`src/rtl/mem_bus_arbiter.sv`:
```
// Round-robin arbiter sharing one core's memory-bus port among fetch/load/store
// requesters; one outstanding transaction, responses routed back by owner.
module mem_bus_arbiter #(
   parameter int unsigned NUM_REQ = 3,
   parameter int unsigned ADDR_W  = 64,
   parameter int unsigned DATA_W  = 64,
   parameter int unsigned ID_W    = 8
) (
   input  logic                      clk,
   input  logic                      reset_n,
   input  logic [NUM_REQ-1:0]        req_valid,
   output logic [NUM_REQ-1:0]        req_ready,
   input  logic [NUM_REQ*ADDR_W-1:0] req_addr,
   input  logic [NUM_REQ*DATA_W-1:0] req_wdata,
   input  logic [NUM_REQ-1:0]        req_is_write,
   input  logic [NUM_REQ*ID_W-1:0]   req_id,
   output logic                      mem_req_valid,
   input  logic                      mem_req_ready,
   output logic [ADDR_W-1:0]         mem_addr,
   output logic [DATA_W-1:0]         mem_wdata,
   output logic                      mem_is_write,
   output logic [ID_W-1:0]           mem_id,
   input  logic                      mem_rsp_valid,
   input  logic [DATA_W-1:0]         mem_rsp_data,
   input  logic [ID_W-1:0]           mem_rsp_id,
   output logic [NUM_REQ-1:0]        rsp_valid,
   output logic [DATA_W-1:0]         rsp_data,
   output logic                      err_id_mismatch,
   output logic [31:0]               wait_cycles
);

   localparam int unsigned PTR_W = (NUM_REQ > 1) ? $clog2(NUM_REQ) : 1;

   typedef enum logic [1:0] {IDLE, ISSUE, WAIT_RSP} state_e;

   state_e              state_q, state_d;
   logic [PTR_W-1:0]    rr_ptr_q, rr_ptr_d;
   logic [PTR_W-1:0]    owner_q, owner_d;
   logic [ADDR_W-1:0]   addr_q, addr_d;
   logic [DATA_W-1:0]   wdata_q, wdata_d;
   logic                is_write_q, is_write_d;
   logic [ID_W-1:0]     id_q, id_d;
   logic [NUM_REQ-1:0]  rsp_valid_q, rsp_valid_d;
   logic [DATA_W-1:0]   rsp_data_q, rsp_data_d;
   logic                err_q, err_d;
   logic [31:0]         wait_q, wait_d;

   logic [ADDR_W-1:0]   addr_arr  [NUM_REQ];
   logic [DATA_W-1:0]   wdata_arr [NUM_REQ];
   logic [ID_W-1:0]     id_arr    [NUM_REQ];

   logic                grant_found;
   logic [PTR_W-1:0]    grant_idx;
   logic [NUM_REQ-1:0]  grant_oh;
   logic                stalled;

   for (genvar g = 0; g < NUM_REQ; g++) begin : g_unpack
      assign addr_arr[g]  = req_addr[g*ADDR_W +: ADDR_W];
      assign wdata_arr[g] = req_wdata[g*DATA_W +: DATA_W];
      assign id_arr[g]    = req_id[g*ID_W +: ID_W];
   end

   // First valid requester scanning upward from rr_ptr, wrapping at NUM_REQ.
   always_comb begin : grant_scan
      logic [PTR_W-1:0] idx;
      grant_found = 1'b0;
      grant_idx   = '0;
      grant_oh    = '0;
      idx         = '0;
      for (int unsigned k = 0; k < NUM_REQ; k++) begin
         idx = PTR_W'((32'(rr_ptr_q) + k) % NUM_REQ);
         if (!grant_found && req_valid[idx]) begin
            grant_found = 1'b1;
            grant_idx   = idx;
         end
      end
      if (grant_found) begin
         grant_oh[grant_idx] = 1'b1;
      end
   end

   // Gated by reset_n so the combinational grant stays quiet while reset is held.
   assign req_ready = (state_q == IDLE && reset_n) ? grant_oh : '0;
   assign stalled   = (|req_valid) & ~(|(req_valid & req_ready));

   always_comb begin : next_state
      state_d       = state_q;
      rr_ptr_d      = rr_ptr_q;
      owner_d       = owner_q;
      addr_d        = addr_q;
      wdata_d       = wdata_q;
      is_write_d    = is_write_q;
      id_d          = id_q;
      rsp_valid_d   = '0;
      rsp_data_d    = rsp_data_q;
      err_d         = err_q;
      wait_d        = (stalled && wait_q != '1) ? wait_q + 32'd1 : wait_q;
      mem_req_valid = 1'b0;

      unique case (state_q)
         IDLE: begin
            if (grant_found) begin
               owner_d    = grant_idx;
               addr_d     = addr_arr[grant_idx];
               wdata_d    = wdata_arr[grant_idx];
               is_write_d = req_is_write[grant_idx];
               id_d       = id_arr[grant_idx];
               state_d    = ISSUE;
            end
         end
         ISSUE: begin
            mem_req_valid = 1'b1;
            if (mem_req_ready) begin
               state_d = WAIT_RSP;
            end
         end
         WAIT_RSP: begin
            if (mem_rsp_valid) begin
               if (mem_rsp_id == id_q) begin
                  rsp_valid_d = NUM_REQ'(1) << owner_q;
                  rsp_data_d  = mem_rsp_data;
                  rr_ptr_d    = (owner_q == PTR_W'(NUM_REQ - 1)) ? '0 : owner_q + 1'b1;
                  state_d     = IDLE;
               end else begin
                  err_d = 1'b1;
               end
            end
         end
         default: state_d = IDLE;
      endcase
   end

   always_ff @(posedge clk or negedge reset_n) begin
      if (!reset_n) begin
         state_q     <= IDLE;
         rr_ptr_q    <= '0;
         owner_q     <= '0;
         addr_q      <= '0;
         wdata_q     <= '0;
         is_write_q  <= 1'b0;
         id_q        <= '0;
         rsp_valid_q <= '0;
         rsp_data_q  <= '0;
         err_q       <= 1'b0;
         wait_q      <= '0;
      end else begin
         state_q     <= state_d;
         rr_ptr_q    <= rr_ptr_d;
         owner_q     <= owner_d;
         addr_q      <= addr_d;
         wdata_q     <= wdata_d;
         is_write_q  <= is_write_d;
         id_q        <= id_d;
         rsp_valid_q <= rsp_valid_d;
         rsp_data_q  <= rsp_data_d;
         err_q       <= err_d;
         wait_q      <= wait_d;
      end
   end

   assign mem_addr        = addr_q;
   assign mem_wdata       = wdata_q;
   assign mem_is_write    = is_write_q;
   assign mem_id          = id_q;
   assign rsp_valid       = rsp_valid_q;
   assign rsp_data        = rsp_data_q;
   assign err_id_mismatch = err_q;
   assign wait_cycles     = wait_q;

endmodule

```
`config.mk`:
```
export PLATFORM = asap7
export DESIGN_NAME = mem_bus_arbiter
export DESIGN_NICKNAME = d
export VERILOG_FILES = /design/src/rtl/mem_bus_arbiter.sv
export SDC_FILE = /design/constraint.sdc
export NUM_CORES = 1
export LEC_CHECK = 0
export BUFFER_PORTS_ARGS = -buffer_cell BUFx2_ASAP7_75t_R
export CORE_AREA = 1 1 24.4 24.6
export CORNER = TC
export CTS_BUF_LIST = BUFx4_ASAP7_75t_R
export DETAILED_ROUTE_END_ITERATION = 10
export DIE_AREA = 0 0 25.4 25.6
export PLACE_DENSITY = 0.75
export SYNTH_ARGS = -nofsm -noshare
export SYNTH_HDL_FRONTEND = slang
export SYNTH_SLANG_ARGS = --single-unit
```
`constraint.sdc`:
```
# times in ps, capacitances in fF
create_clock -name clk -period 297 [get_ports clk]
set_input_delay 0 -clock clk [delete_from_list [all_inputs] [get_ports clk]]
set_output_delay 0 -clock clk [all_outputs]
set_load 1 [all_outputs]
```
==> flow_summary.yaml, run 1 <==
cells_and_area:
  final_nets: 4132
  layout_common_cells: "BUFx2_ASAP7_75t_R (1,896), INVx1_ASAP7_75t_R (246), DFFASRHQNx1_ASAP7_75t_R (243), TIEHIx1_ASAP7_75t_R (243), AND2x2_ASAP7_75t_R (185)"
  utilization: 0.720
  number_of_diodes: 0
  layout-area-overhead-vs-synth_pct: 79.2
  stdcell_area_um2: 395
  final_common_cell: "BUFx2_ASAP7_75t_R"
  sequential_cell_area_um2: 92.1
  drive_above_1_share: 0.688
  fill_cell_count: 1703
  multi_input_combinational_cell_area_um2: 109
cts:
  cts_buffer_depth: 3
  clk-insertion-delay-late_ps: 102
  ctsHtreeMaxLevel: 2
  cts_tree: "built"
  cts_root_buf: "BUFx4_ASAP7_75t_R"
  clkTransAtPathRegs_ps: 19
  clk_sink_count: 243
  cts_inserted_buffers: 44
logic_synthesis:
  ys_top_cells_by_area: "DFFASRHQNx1_ASAP7_75t_R (42%), OA31x2_ASAP7_75t_R (13%), AO221x1_ASAP7_75t_R (9.1%)"
  synth.lib_cells_used.distinct: 37
  post-synth-top-area-cell: "DFFASRHQNx1_ASAP7_75t_R"
  count_of_state_elements_after_synthesis: 243
  ys_async_sr_fraction: 1.00
  synthesis_warnings: 1
  post_synth.cell_area_avg_um2: 0.153
  netlist_instances: 1443
  synth_top_cell_area_share: 0.418
  netlist_area_um2: 220
  synth_sequential_area_ratio: 0.418
  synth_ff_type: "DFFASRHQNx1_ASAP7_75t_R"
sta:
  finalMaxSlewViolations: 0
  finalHoldWorstSlack_ps: -24.6
  final.period_utilization: 1.10
  timing.final.setup_violations: 128
  hold_viol_final: 137
  maxSlewHeadroom: 0.0719
  finalWorstPathRequiredPeriod_ps: 325
  max_freq_mhz: 3070
  timing.clock.skew_ps: 9.08
  setup_slack_ps: -28.4
  worst-slew-pin-transition_ps: 297
  rsz0062_at_grt: "yes"
placed_design:
  pre_cts_ws_ps: -6.07
  portBuffers: 730
  gp_congestion: 0.643
  place_hpwl_mm: 5.81
  placement_stage_cell_area_um2: 290
power_and_ir_drop:
  irDropWorstVdd_v: 0.00407
  design_power_total_uw: 4890
  power_per_unit_of_standard_cell_area_nw_per_um2: 12400
  p_leak_uw: 0.311
critical_path:
  arrival_ps: 420
  worstPathMaxFanout: 13
  timing.rr.end: "mem_wdata[6]"
  rr_worst_depth: 7
  critPathCapture: "mem_wdata[6]"
  worstSetupEndpointType: "register"
  critical_register_to_register_path_startpoint: "rr_ptr_q[0]"
  worst-setup-path-type: "reg2reg"
  crit_required_ps: 391
  timing.critical_path.from: "rr_ptr_q[0]"
  worst-r2r-setup-slack_ps: -28
  cp_launch_type: "register"
status:
  failed_checks: "negative hold slack, negative setup slack"
  result_of_the_run: "complete, but fails checks"
route:
  first_pass_iters: 5
  vias: 28700
  avg_wl_per_cell_um: 2.98
  m2_length_mm: 2.72
  drc_errors: 0
  finalWirelength_mm: 11.4
  highest-signal-layer: "M7"
  antenna_left: 0
  m4_wirelength_mm: 2.42
  m3WireLength_mm: 5.39
  first_iter_violations: 881
  drt-vias-per-instance: 7.48
grt:
  grt.total_usage: 0.156
  grt_first_pass_wirelength_mm: 12.6
  grt_max_degree: 89
  global_route.overflow_total: 0
  via_count_of_the_first_global_routing_pass: 21800
floorplanning:
  ios: 731
  start_util: 0.402
  fp.coreArea_um2: 548
  chipWidth_um: 25.4
  fp-row-count: 87
  dieHeight_um: 25.6
  die_area_um2: 650
job:
  number_of_max_capacitance_violations_reported: 0
min_path:
  timing.hold.worst.start: "req_wdata[188]"
  timing.hold.worst.class: "in2reg"
## how the worst min path moves through the flow
| stage | to | slack, ps | cells after the start |
|---|---|---|---|
| finish | mem_wdata[60] | -25 | 5 |
| global route | mem_wdata[29] | -32 | 5 |
| CTS | mem_id[6] | -60 | 3 |
| detailed placement | state_q[1] | 31 | 2 |
| global placement | state_q[1] | 30 | 2 |
| floorplan | err_id_mismatch | -21 | 0 |
## through the flow
step / cells / TNS (ps)
finish: 3844 / -2099
CTS: 3177 / -2268
global route: 3844 / -3404
floorplan: 1685 / -15.5
detailed placement: 2539 / -54.9
global placement: 2539 / -1.22
## critical path, cell delays in order (launching register included)
cell and delay (ps):
DFFASRHQNx1_ASAP7_75t_R 71, AO21x1_ASAP7_75t_R 31, AO221x2_ASAP7_75t_R 43, BUFx3_ASAP7_75t_R 39, BUFx4f_ASAP7_75t_R 37, AND2x2_ASAP7_75t_R 28
AO221x1_ASAP7_75t_R 32, AO22x1_ASAP7_75t_R 32
## cell type report
class                      instances  share of cell area
clock buffer                      60              0.0155
timing repair buffer            2046               0.405
multi-input combinational        816               0.277
inverter                         248              0.0276
tie                              243              0.0269
tap                              174              0.0129
sequential                       243               0.233
clock inverter                    14             0.00207
## state kept, by name, summed over array words and instances (netlist names)
signal / cells
mem_addr: 64
mem_wdata: 64
rsp_data: 64
wait_cycles: 32
mem_id: 8
rsp_valid: 3
owner_q: 2
rr_ptr_q: 2
state_q: 2
err_id_mismatch: 1
mem_is_write: 1
## logic make-up (layout without fill, tap and decap cells)
family	count (synthesis)	after routing	synth area share
compound gates	506	506	0.348
xor+xnor	28	28	0.0206
buf+inv	384	2368	0.0952
flops	243	243	0.418
other cells	1	243	0.000199
simple gates	281	282	0.118
## power breakdown
part | leakage, µW | total (µW) | internal, µW | switching, µW
Clock | 0.00788 | 766 | 369 | 398
Combinational | 0.263 | 2690 | 1450 | 1230
Sequential | 0.0400 | 1440 | 1300 | 145
## layer usage
| layer | vias to the layer above | GRT usage |
|---|---|---|
| M1 | 9276 | - |
| M2 | 14100 | 0.316 |
| M3 | 4435 | 0.311 |
| M4 | 876 | 0.0819 |
| M5 | 27 | 0.0602 |
| M6 | 4 | 0 |
| M7 | - | 0.000694 |
## timing repair
action	CTS	global route
pin swaps	7	21
gates resized for setup	71	60
setup buffers	22	15
cloned	12	13
hold buffers	530	641
setup endpoints to repair	128	214
endpoints found under the hold margin	315	212
## synth_stat cells (5+ instances only)
master / n
AO21x1_ASAP7_75t_R: 76
BUFx3_ASAP7_75t_R: 5
AO221x1_ASAP7_75t_R: 137
XOR2x2_ASAP7_75t_R: 8
AND2x2_ASAP7_75t_R: 211
AO22x1_ASAP7_75t_R: 137
OR4x2_ASAP7_75t_R: 6
INVx1_ASAP7_75t_R: 248
XNOR2x2_ASAP7_75t_R: 16
DFFASRHQNx1_ASAP7_75t_R: 243
AND3x1_ASAP7_75t_R: 11
OR4x1_ASAP7_75t_R: 6
OR3x1_ASAP7_75t_R: 17
OA31x2_ASAP7_75t_R: 136
BUFx2_ASAP7_75t_R: 129
OA21x2_ASAP7_75t_R: 5
AND4x1_ASAP7_75t_R: 7
Note: power is estimated with default switching activity, not from simulation.
==> inputs of run 2 (changes only) <==
==> config.mk (replaced) <==
export PLATFORM = asap7
export DESIGN_NAME = mem_bus_arbiter
export DESIGN_NICKNAME = d
export VERILOG_FILES = /design/src/rtl/mem_bus_arbiter.sv
export SDC_FILE = /design/constraint.sdc
export NUM_CORES = 1
export LEC_CHECK = 0
export ABC_AREA = 1
export BUFFER_PORTS_ARGS = -buffer_cell BUFx2_ASAP7_75t_R
export CORE_UTILIZATION = 47
export CORNER = TC
export CTS_BUF_LIST = BUFx4_ASAP7_75t_R
export DETAILED_ROUTE_END_ITERATION = 10
export PLACE_DENSITY = 0.83
export SYNTH_ARGS = -nofsm -noshare
export SYNTH_HDL_FRONTEND = slang
export SYNTH_SLANG_ARGS = --single-unit
==> run 2 against run 1 <==
  * The flow still finishes with violations (negative hold slack, negative setup slack)
  * First-iteration DRC count decreased by 17%
  * Synthesized cell count increased by 33%
  * Synthesized area increased by 10%
  * Critical path type unchanged
  * Combinational power increased by 86%
  * Sequential share of layout area decreased by 3.4 points
  * Via count increased by 22%
  * Routed wire length increased by 33%
  * Cell area increased by 17%
  * Highest routed layer unchanged
  * Flip-flop and latch count unchanged
  * Global-route usage increased by 4.6 points
  * Count of clock-buffer cells in the layout increased by 4
==> flow_summary.yaml, run 2 <==
critical_path:
  critical_register_to_register_path_startpoint: "rr_ptr_q[1]"
  worst-r2r-setup-slack_ps: -105
  worstPathMaxFanout: 15
  worst-setup-path-type: "reg2reg"
  timing.rr.end: "mem_wdata[49]"
  worstSetupEndpointType: "register"
  crit_required_ps: 382
  rr_worst_depth: 15
  cp_launch_type: "register"
  arrival_ps: 487
route:
  first_iter_violations: 728
  m2_length_mm: 3.19
  avg_wl_per_cell_um: 3.24
  vias: 35200
  first_pass_iters: 4
  m4_wirelength_mm: 2.99
  drt-vias-per-instance: 7.50
  finalWirelength_mm: 15.2
  antenna_left: 0
  m3WireLength_mm: 7.10
  drc_errors: 0
sta:
  finalMaxSlewViolations: 0
  final.period_utilization: 1.35
  worst-slew-pin-transition_ps: 267
  max_freq_mhz: 2490
  maxSlewHeadroom: 0.166
  timing.final.setup_violations: 222
  finalHoldWorstSlack_ps: -54.4
  rsz0062_at_grt: "yes"
  hold_viol_final: 137
  finalWorstPathRequiredPeriod_ps: 402
  totalNegativeSetupSlack_ps: -12128
  timing.clock.skew_ps: 11.6
  setup_slack_ps: -105
min_path:
  whs_path_depth: 5
  timing.hold.worst.start: "req_addr[175]"
  timing.hold.worst.class: "in2reg"
  worst_hold_path.endpoint: "mem_addr[47]"
logic_synthesis:
  post-synth-top-area-cell: "DFFASRHQNx1_ASAP7_75t_R"
  synthesis_warnings: 1
  synth_ff_type: "DFFASRHQNx1_ASAP7_75t_R"
  post_synth.cell_area_avg_um2: 0.126
  yosys-top-cells-count: "INVx1_ASAP7_75t_R (403), NOR2x1_ASAP7_75t_R (246), DFFASRHQNx1_ASAP7_75t_R (243), NAND2x1_ASAP7_75t_R (177), AND2x2_ASAP7_75t_R (159)"
  yosysMostFrequentCell: "INVx1_ASAP7_75t_R"
  synth_top_cell_area_share: 0.379
  count_of_state_elements_after_synthesis: 243
  netlist_area_um2: 243
  ys_async_sr_fraction: 1.00
  ys_top_cells_by_area: "DFFASRHQNx1_ASAP7_75t_R (38%), NAND3x1_ASAP7_75t_R (9.3%), NOR2x1_ASAP7_75t_R (8.9%)"
  synth.lib_cells_used.distinct: 26
  synth_sequential_area_ratio: 0.379
  netlist_instances: 1920
cts:
  clkTransAtPathRegs_ps: 21
  cts_tree: "built"
  ctsHtreeMaxLevel: 2
  clk_sink_count: 243
  cts_buffer_depth: 3
  cts_root_buf: "BUFx4_ASAP7_75t_R"
  clk-insertion-delay-late_ps: 109
  cts_inserted_buffers: 45
placed_design:
  place_hpwl_mm: 6.19
  gp_congestion: 0.658
  placement_stage_cell_area_um2: 320
  numPlacedInstances: 3093
  portBuffers: 730
power_and_ir_drop:
  design_power_total_uw: 7520
  power_per_unit_of_standard_cell_area_nw_per_um2: 16200
  p_leak_uw: 0.415
  irDropWorstVdd_v: 0.00721
status:
  result_of_the_run: "complete, but fails checks"
  failed_checks: "negative hold slack, negative setup slack"
cells_and_area:
  drive_above_1_share: 0.625
  final_common_cell: "BUFx2_ASAP7_75t_R"
  layout_common_cells: "BUFx2_ASAP7_75t_R (2,157), INVx1_ASAP7_75t_R (401), DFFASRHQNx1_ASAP7_75t_R (243), TIEHIx1_ASAP7_75t_R (243), NOR2x1_ASAP7_75t_R (215)"
  number_of_diodes: 0
  sequential_cell_area_um2: 92.1
  utilization: 0.911
  final_nets: 4990
  stdcell_area_um2: 463
  fill_cell_count: 1031
  multi_input_combinational_cell_area_um2: 133
  layout-area-overhead-vs-synth_pct: 90.6
  post_layout_nonfiller_instances: 4694
floorplanning:
  chipWidth_um: 24.7
  fp.coreArea_um2: 508
  die_area_um2: 612
  fp-row-count: 83
  ios: 731
  dieHeight_um: 24.7
  start_util: 0.478
grt:
  global_route.overflow_total: 0
  globalRoutem2Util: 0.375
  via_count_of_the_first_global_routing_pass: 26400
  grt_first_pass_wirelength_mm: 15.3
  m3_usage: 0.419
  gr-max-usage-layer: "M3"
  grt.total_usage: 0.202
  use_m4: 0.104
  grt_max_degree: 149
job:
  number_of_max_capacitance_violations_reported: 0
## run 2: cell families after synthesis
kind of cell	count (synthesis)	synth area share
buffers and inverters	515	0.112
xor gates and xnor gates	27	0.0178
other	1	0.000180
AOI/OAI and AO/OA	378	0.173
and+or+nand+nor	756	0.317
DFF	243	0.379
## run 2: area by class of cell
| class | instances | area share |
|---|---|---|
| multi-input combinational | 1161 | 0.288 |
| timing repair buffer | 2401 | 0.426 |
| clock buffer | 64 | 0.0141 |
| tie | 243 | 0.0230 |
| sequential | 243 | 0.199 |
| inverter | 405 | 0.0384 |
| clock inverter | 11 | 0.00145 |
| tap | 166 | 0.0105 |
## run 2: what timing repair did
action,in CTS,in global routing
pin swaps,158,58
endpoints found under the hold margin,457,229
hold buffers,646,784
setup endpoints to repair,208,218
gates cloned,26,19
setup buffers,35,30
gates resized for setup,271,128
## run 2: critical path: stages (launching register included)
cell and delay [ps]:
DFFASRHQNx1_ASAP7_75t_R 71, BUFx3_ASAP7_75t_R 30, INVx1_ASAP7_75t_R 14, NAND3x1_ASAP7_75t_R 17, NAND2x1_ASAP7_75t_R 13, NOR2x1_ASAP7_75t_R 13, NOR2x1_ASAP7_75t_R 14, AOI21x1_ASAP7_75t_R 18
AND2x6_ASAP7_75t_R 29, BUFx3_ASAP7_75t_R 20, BUFx12f_ASAP7_75t_R 16, BUFx16f_ASAP7_75t_R 20, BUFx3_ASAP7_75t_R 31, BUFx12f_ASAP7_75t_R 21, NOR2x1_ASAP7_75t_R 16, OAI21x1_ASAP7_75t_R 18
## run 2: power breakdown
part	leakage, µW	total (µW)	switching (µW)	internal (µW)
Combinational	0.363	5010	2760	2240
Sequential	0.0440	1680	237	1440
Clock	0.00825	834	443	391
Total	0.415	7520	3440	4080
## run 2: metrics by stage
step | hold WS (ps) | setup slack (ps)
6_report | -54.4 | -105
3_5_place_dp | 24.6 | -47.2
3_3_place_gp | 24.0 | -41.8
4_1_cts | -82.2 | -88.5
5_1_grt | -56.0 | -108
2_1_floorplan | -21.2 | -27.5
## run 2: worst max-delay path by stage
| stage | start | to |
|---|---|---|
| final | rr_ptr_q[1] | mem_wdata[49] |
| after global routing | rr_ptr_q[1] | mem_wdata[49] |
| after detailed placement | rr_ptr_q[0] | mem_is_write |
| after CTS | rr_ptr_q[0] | req_ready[0] |
| after global placement | rr_ptr_q[0] | mem_is_write |
| after floorplan | rr_ptr_q[0] | mem_id[2] |
## run 2: metal layers
metal  vias to the layer above  part of all wire
M7                           -            0.0054
M6                          32            0.0057
M1                       10800                 -
M3                        5719              0.47
M2                       16900              0.21
M5                          87              0.12
M4                        1659              0.20
==> inputs of run 3 (changes only) <==
--- a/config.mk
+++ b/config.mk
@@ -11,6 +11,7 @@
 export CORNER = TC
 export CTS_BUF_LIST = BUFx4_ASAP7_75t_R
 export DETAILED_ROUTE_END_ITERATION = 10
+export GPL_TIMING_DRIVEN = 0
 export PLACE_DENSITY = 0.83
 export SYNTH_ARGS = -nofsm -noshare
 export SYNTH_HDL_FRONTEND = slang
==> constraint.sdc (replaced) <==
# times in ps, capacitances in fF
create_clock -name clk -period 297 [get_ports clk]
set_input_delay 0 -clock clk [delete_from_list [all_inputs] [get_ports clk]]
set_output_delay 0 -clock clk [all_outputs]
set_load 10 [all_outputs]
==> run 3 against run 2 <==
  * The flow still finishes with violations (negative hold slack, negative setup slack)
  * Sequential power barely moved
  * Count of clock-buffer cells in the layout fell by 4
  * Power rose by 5.1%
  * Utilization fell by 6.5 points
  * Global-route usage fell by 2.0 points
  * Highest routed layer unchanged
==> flow_summary.yaml, run 3 (synthesis gave the netlist of run 2 again) <==
placed_design:
  gp_congestion: 0.631
  portBuffers: 730
  place_hpwl_mm: 6.31
critical_path:
  worstPathMaxFanout: 6
  cell_by_cell_listing_of_the_critical_path: "INVx2 -> NAND2x2 -> NOR2x1 -> NOR2x1 -> NAND2x1 -> NOR2x1 -> AOI21x1 -> AND2x4 -> BUFx12f -> BUFx12f -> AND3x4 -> BUFx12f"
  critPathCapture: "req_ready[0]"
  worstSetupEndpointType: "output port"
  crit_path_top_delay_cell: "DFFASRHQNx1_ASAP7_75t_R"
  worst-setup-path-type: "reg2out"
  worst-r2r-setup-slack_ps: -120
  arrival_ps: 439
  rr_worst_depth: 13
  kind_of_cell_adding_the_most_delay_to_the_critical_path: "simple AND/OR/NAND/NOR gates"
  crit_required_ps: 297
  timing.rr.end: "mem_addr[58]"
  critical_register_to_register_path_startpoint: "rr_ptr_q[0]"
  path_buf_inv: 4
  cp_launch_type: "register"
  max_stage_delay_ps: 77
  timing.critical_path.depth: 12
  timing.critical_path.from: "rr_ptr_q[0]"
status:
  failed_checks: "negative hold slack, negative setup slack"
  result_of_the_run: "complete, but fails checks"
sta:
  timing.clock.skew_ps: 7.88
  timing.final.setup_violations: 240
  rsz0062_at_grt: "yes"
  setup_slack_ps: -142
  worst-slew-pin-transition_ps: 206
  max_freq_mhz: 2280
  final.period_utilization: 1.48
  maxSlewHeadroom: 0.355
  totalNegativeSetupSlack_ps: -15679
  hold_viol_final: 137
  finalWorstPathRequiredPeriod_ps: 439
  finalMaxSlewViolations: 0
  finalHoldWorstSlack_ps: -54.1
power_and_ir_drop:
  power_per_unit_of_standard_cell_area_nw_per_um2: 18400
  irDropWorstVdd_v: 0.00996
  design_power_total_uw: 7900
  p_leak_uw: 0.351
cts:
  cts_inserted_buffers: 46
  cts_tree: "built"
  clkTransAtPathRegs_ps: 21
  clk-insertion-delay-late_ps: 107
  ctsHtreeMaxLevel: 2
  clk_sink_count: 243
  cts_root_buf: "BUFx4_ASAP7_75t_R"
  cts_buffer_depth: 3
cells_and_area:
  fill_cell_count: 1243
  layout_common_cells: "BUFx2_ASAP7_75t_R (2,135), INVx1_ASAP7_75t_R (396), DFFASRHQNx1_ASAP7_75t_R (243), TIEHIx1_ASAP7_75t_R (243), NOR2x1_ASAP7_75t_R (235)"
  final_common_cell: "BUFx2_ASAP7_75t_R"
  final_nets: 4840
  layout-area-overhead-vs-synth_pct: 77.0
  drive_above_1_share: 0.581
  number_of_diodes: 0
route:
  vias: 32800
  first_pass_iters: 4
  finalWirelength_mm: 13.6
  drt-vias-per-instance: 7.22
  avg_wl_per_cell_um: 2.99
  antenna_left: 0
  drc_errors: 0
  first_iter_violations: 719
floorplanning:
  fp.coreArea_um2: 508
  fp-row-count: 83
  start_util: 0.478
  dieHeight_um: 24.7
  die_area_um2: 612
  chipWidth_um: 24.7
  ios: 731
grt:
  grt_first_pass_wirelength_mm: 13.9
  grt.total_usage: 0.182
  grt_max_degree: 89
  via_count_of_the_first_global_routing_pass: 24900
  global_route.overflow_total: 0
min_path:
  timing.hold.worst.class: "in2reg"
job:
  number_of_max_capacitance_violations_reported: 0
run 3: area by class of cell:
class	instances	area, µm²	share of cell area
Buffer	110	14.3	0.0332
Clock buffer	60	6.12	0.0143
Clock inverter	13	0.787	0.00183
Inverter	405	17.9	0.0416
Multi-Input combinational cell	1161	125	0.291
Sequential cell	243	92.1	0.214
Tap cell	166	4.84	0.0113
Tie cell	243	10.6	0.0247
Timing Repair Buffer	2140	158	0.368
run 3: what timing repair did:
item | 4_1_cts | 5_1_grt
endpoints found under the hold margin | 450 | 207
pin swaps | 12 | 5
setup buffers | 12 | 1
gates cloned | 4 | 0
hold buffers | 632 | 759
endpoints found under the setup margin | 239 | 240
run 3: how the worst min path moves through the flow:
stage / from / endpoint / cells after the start
final: req_addr[160] / mem_addr[32] / 5
after global routing: req_addr[160] / mem_addr[32] / 5
after CTS: req_addr[90] / mem_addr[26] / 3
after detailed placement: reset_n / mem_addr[46] / 1
after global placement: req_addr[160] / mem_addr[32] / 3
after floorplan: reset_n / err_id_mismatch / 0
run 3: per-layer routing:
layer | track usage | wire, µm | vias up
M1 | - | - | 10500
M2 | 0.353 | 3060 | 16100
M3 | 0.376 | 6530 | 4947
M4 | 0.0804 | 2400 | 1207
M5 | 0.0873 | 1470 | 54
M6 | 0.000810 | 41 | 34
M7 | 0 | 58 | -
run 3: report_power, final:
part,switching [µW],internal [µW],leakage (µW)
sequential,225,1440,0.0440
clock,439,369,0.00788
combinational,3610,1820,0.299
run 3: stage by stage:
stage,worst slack (ps),util,cells,cell area (µm²)
5_1_grt,-150,0.845,4541,430
2_1_floorplan,-27.5,-,2162,256
3_5_place_dp,-85.5,0.620,3060,315
3_3_place_gp,-437,0.618,3058,314
4_1_cts,-125,0.735,3781,374
6_report,-142,0.845,4541,430
run 3: worst register-to-register path, delay by kind of cell, from the launching register on:
kind | cells | stage delay [ps]
AOI/OAI and AO/OA | 2 | 36
and+or+nand+nor | 7 | 141
DFF | 1 | 77
buffers and inverters | 4 | 139
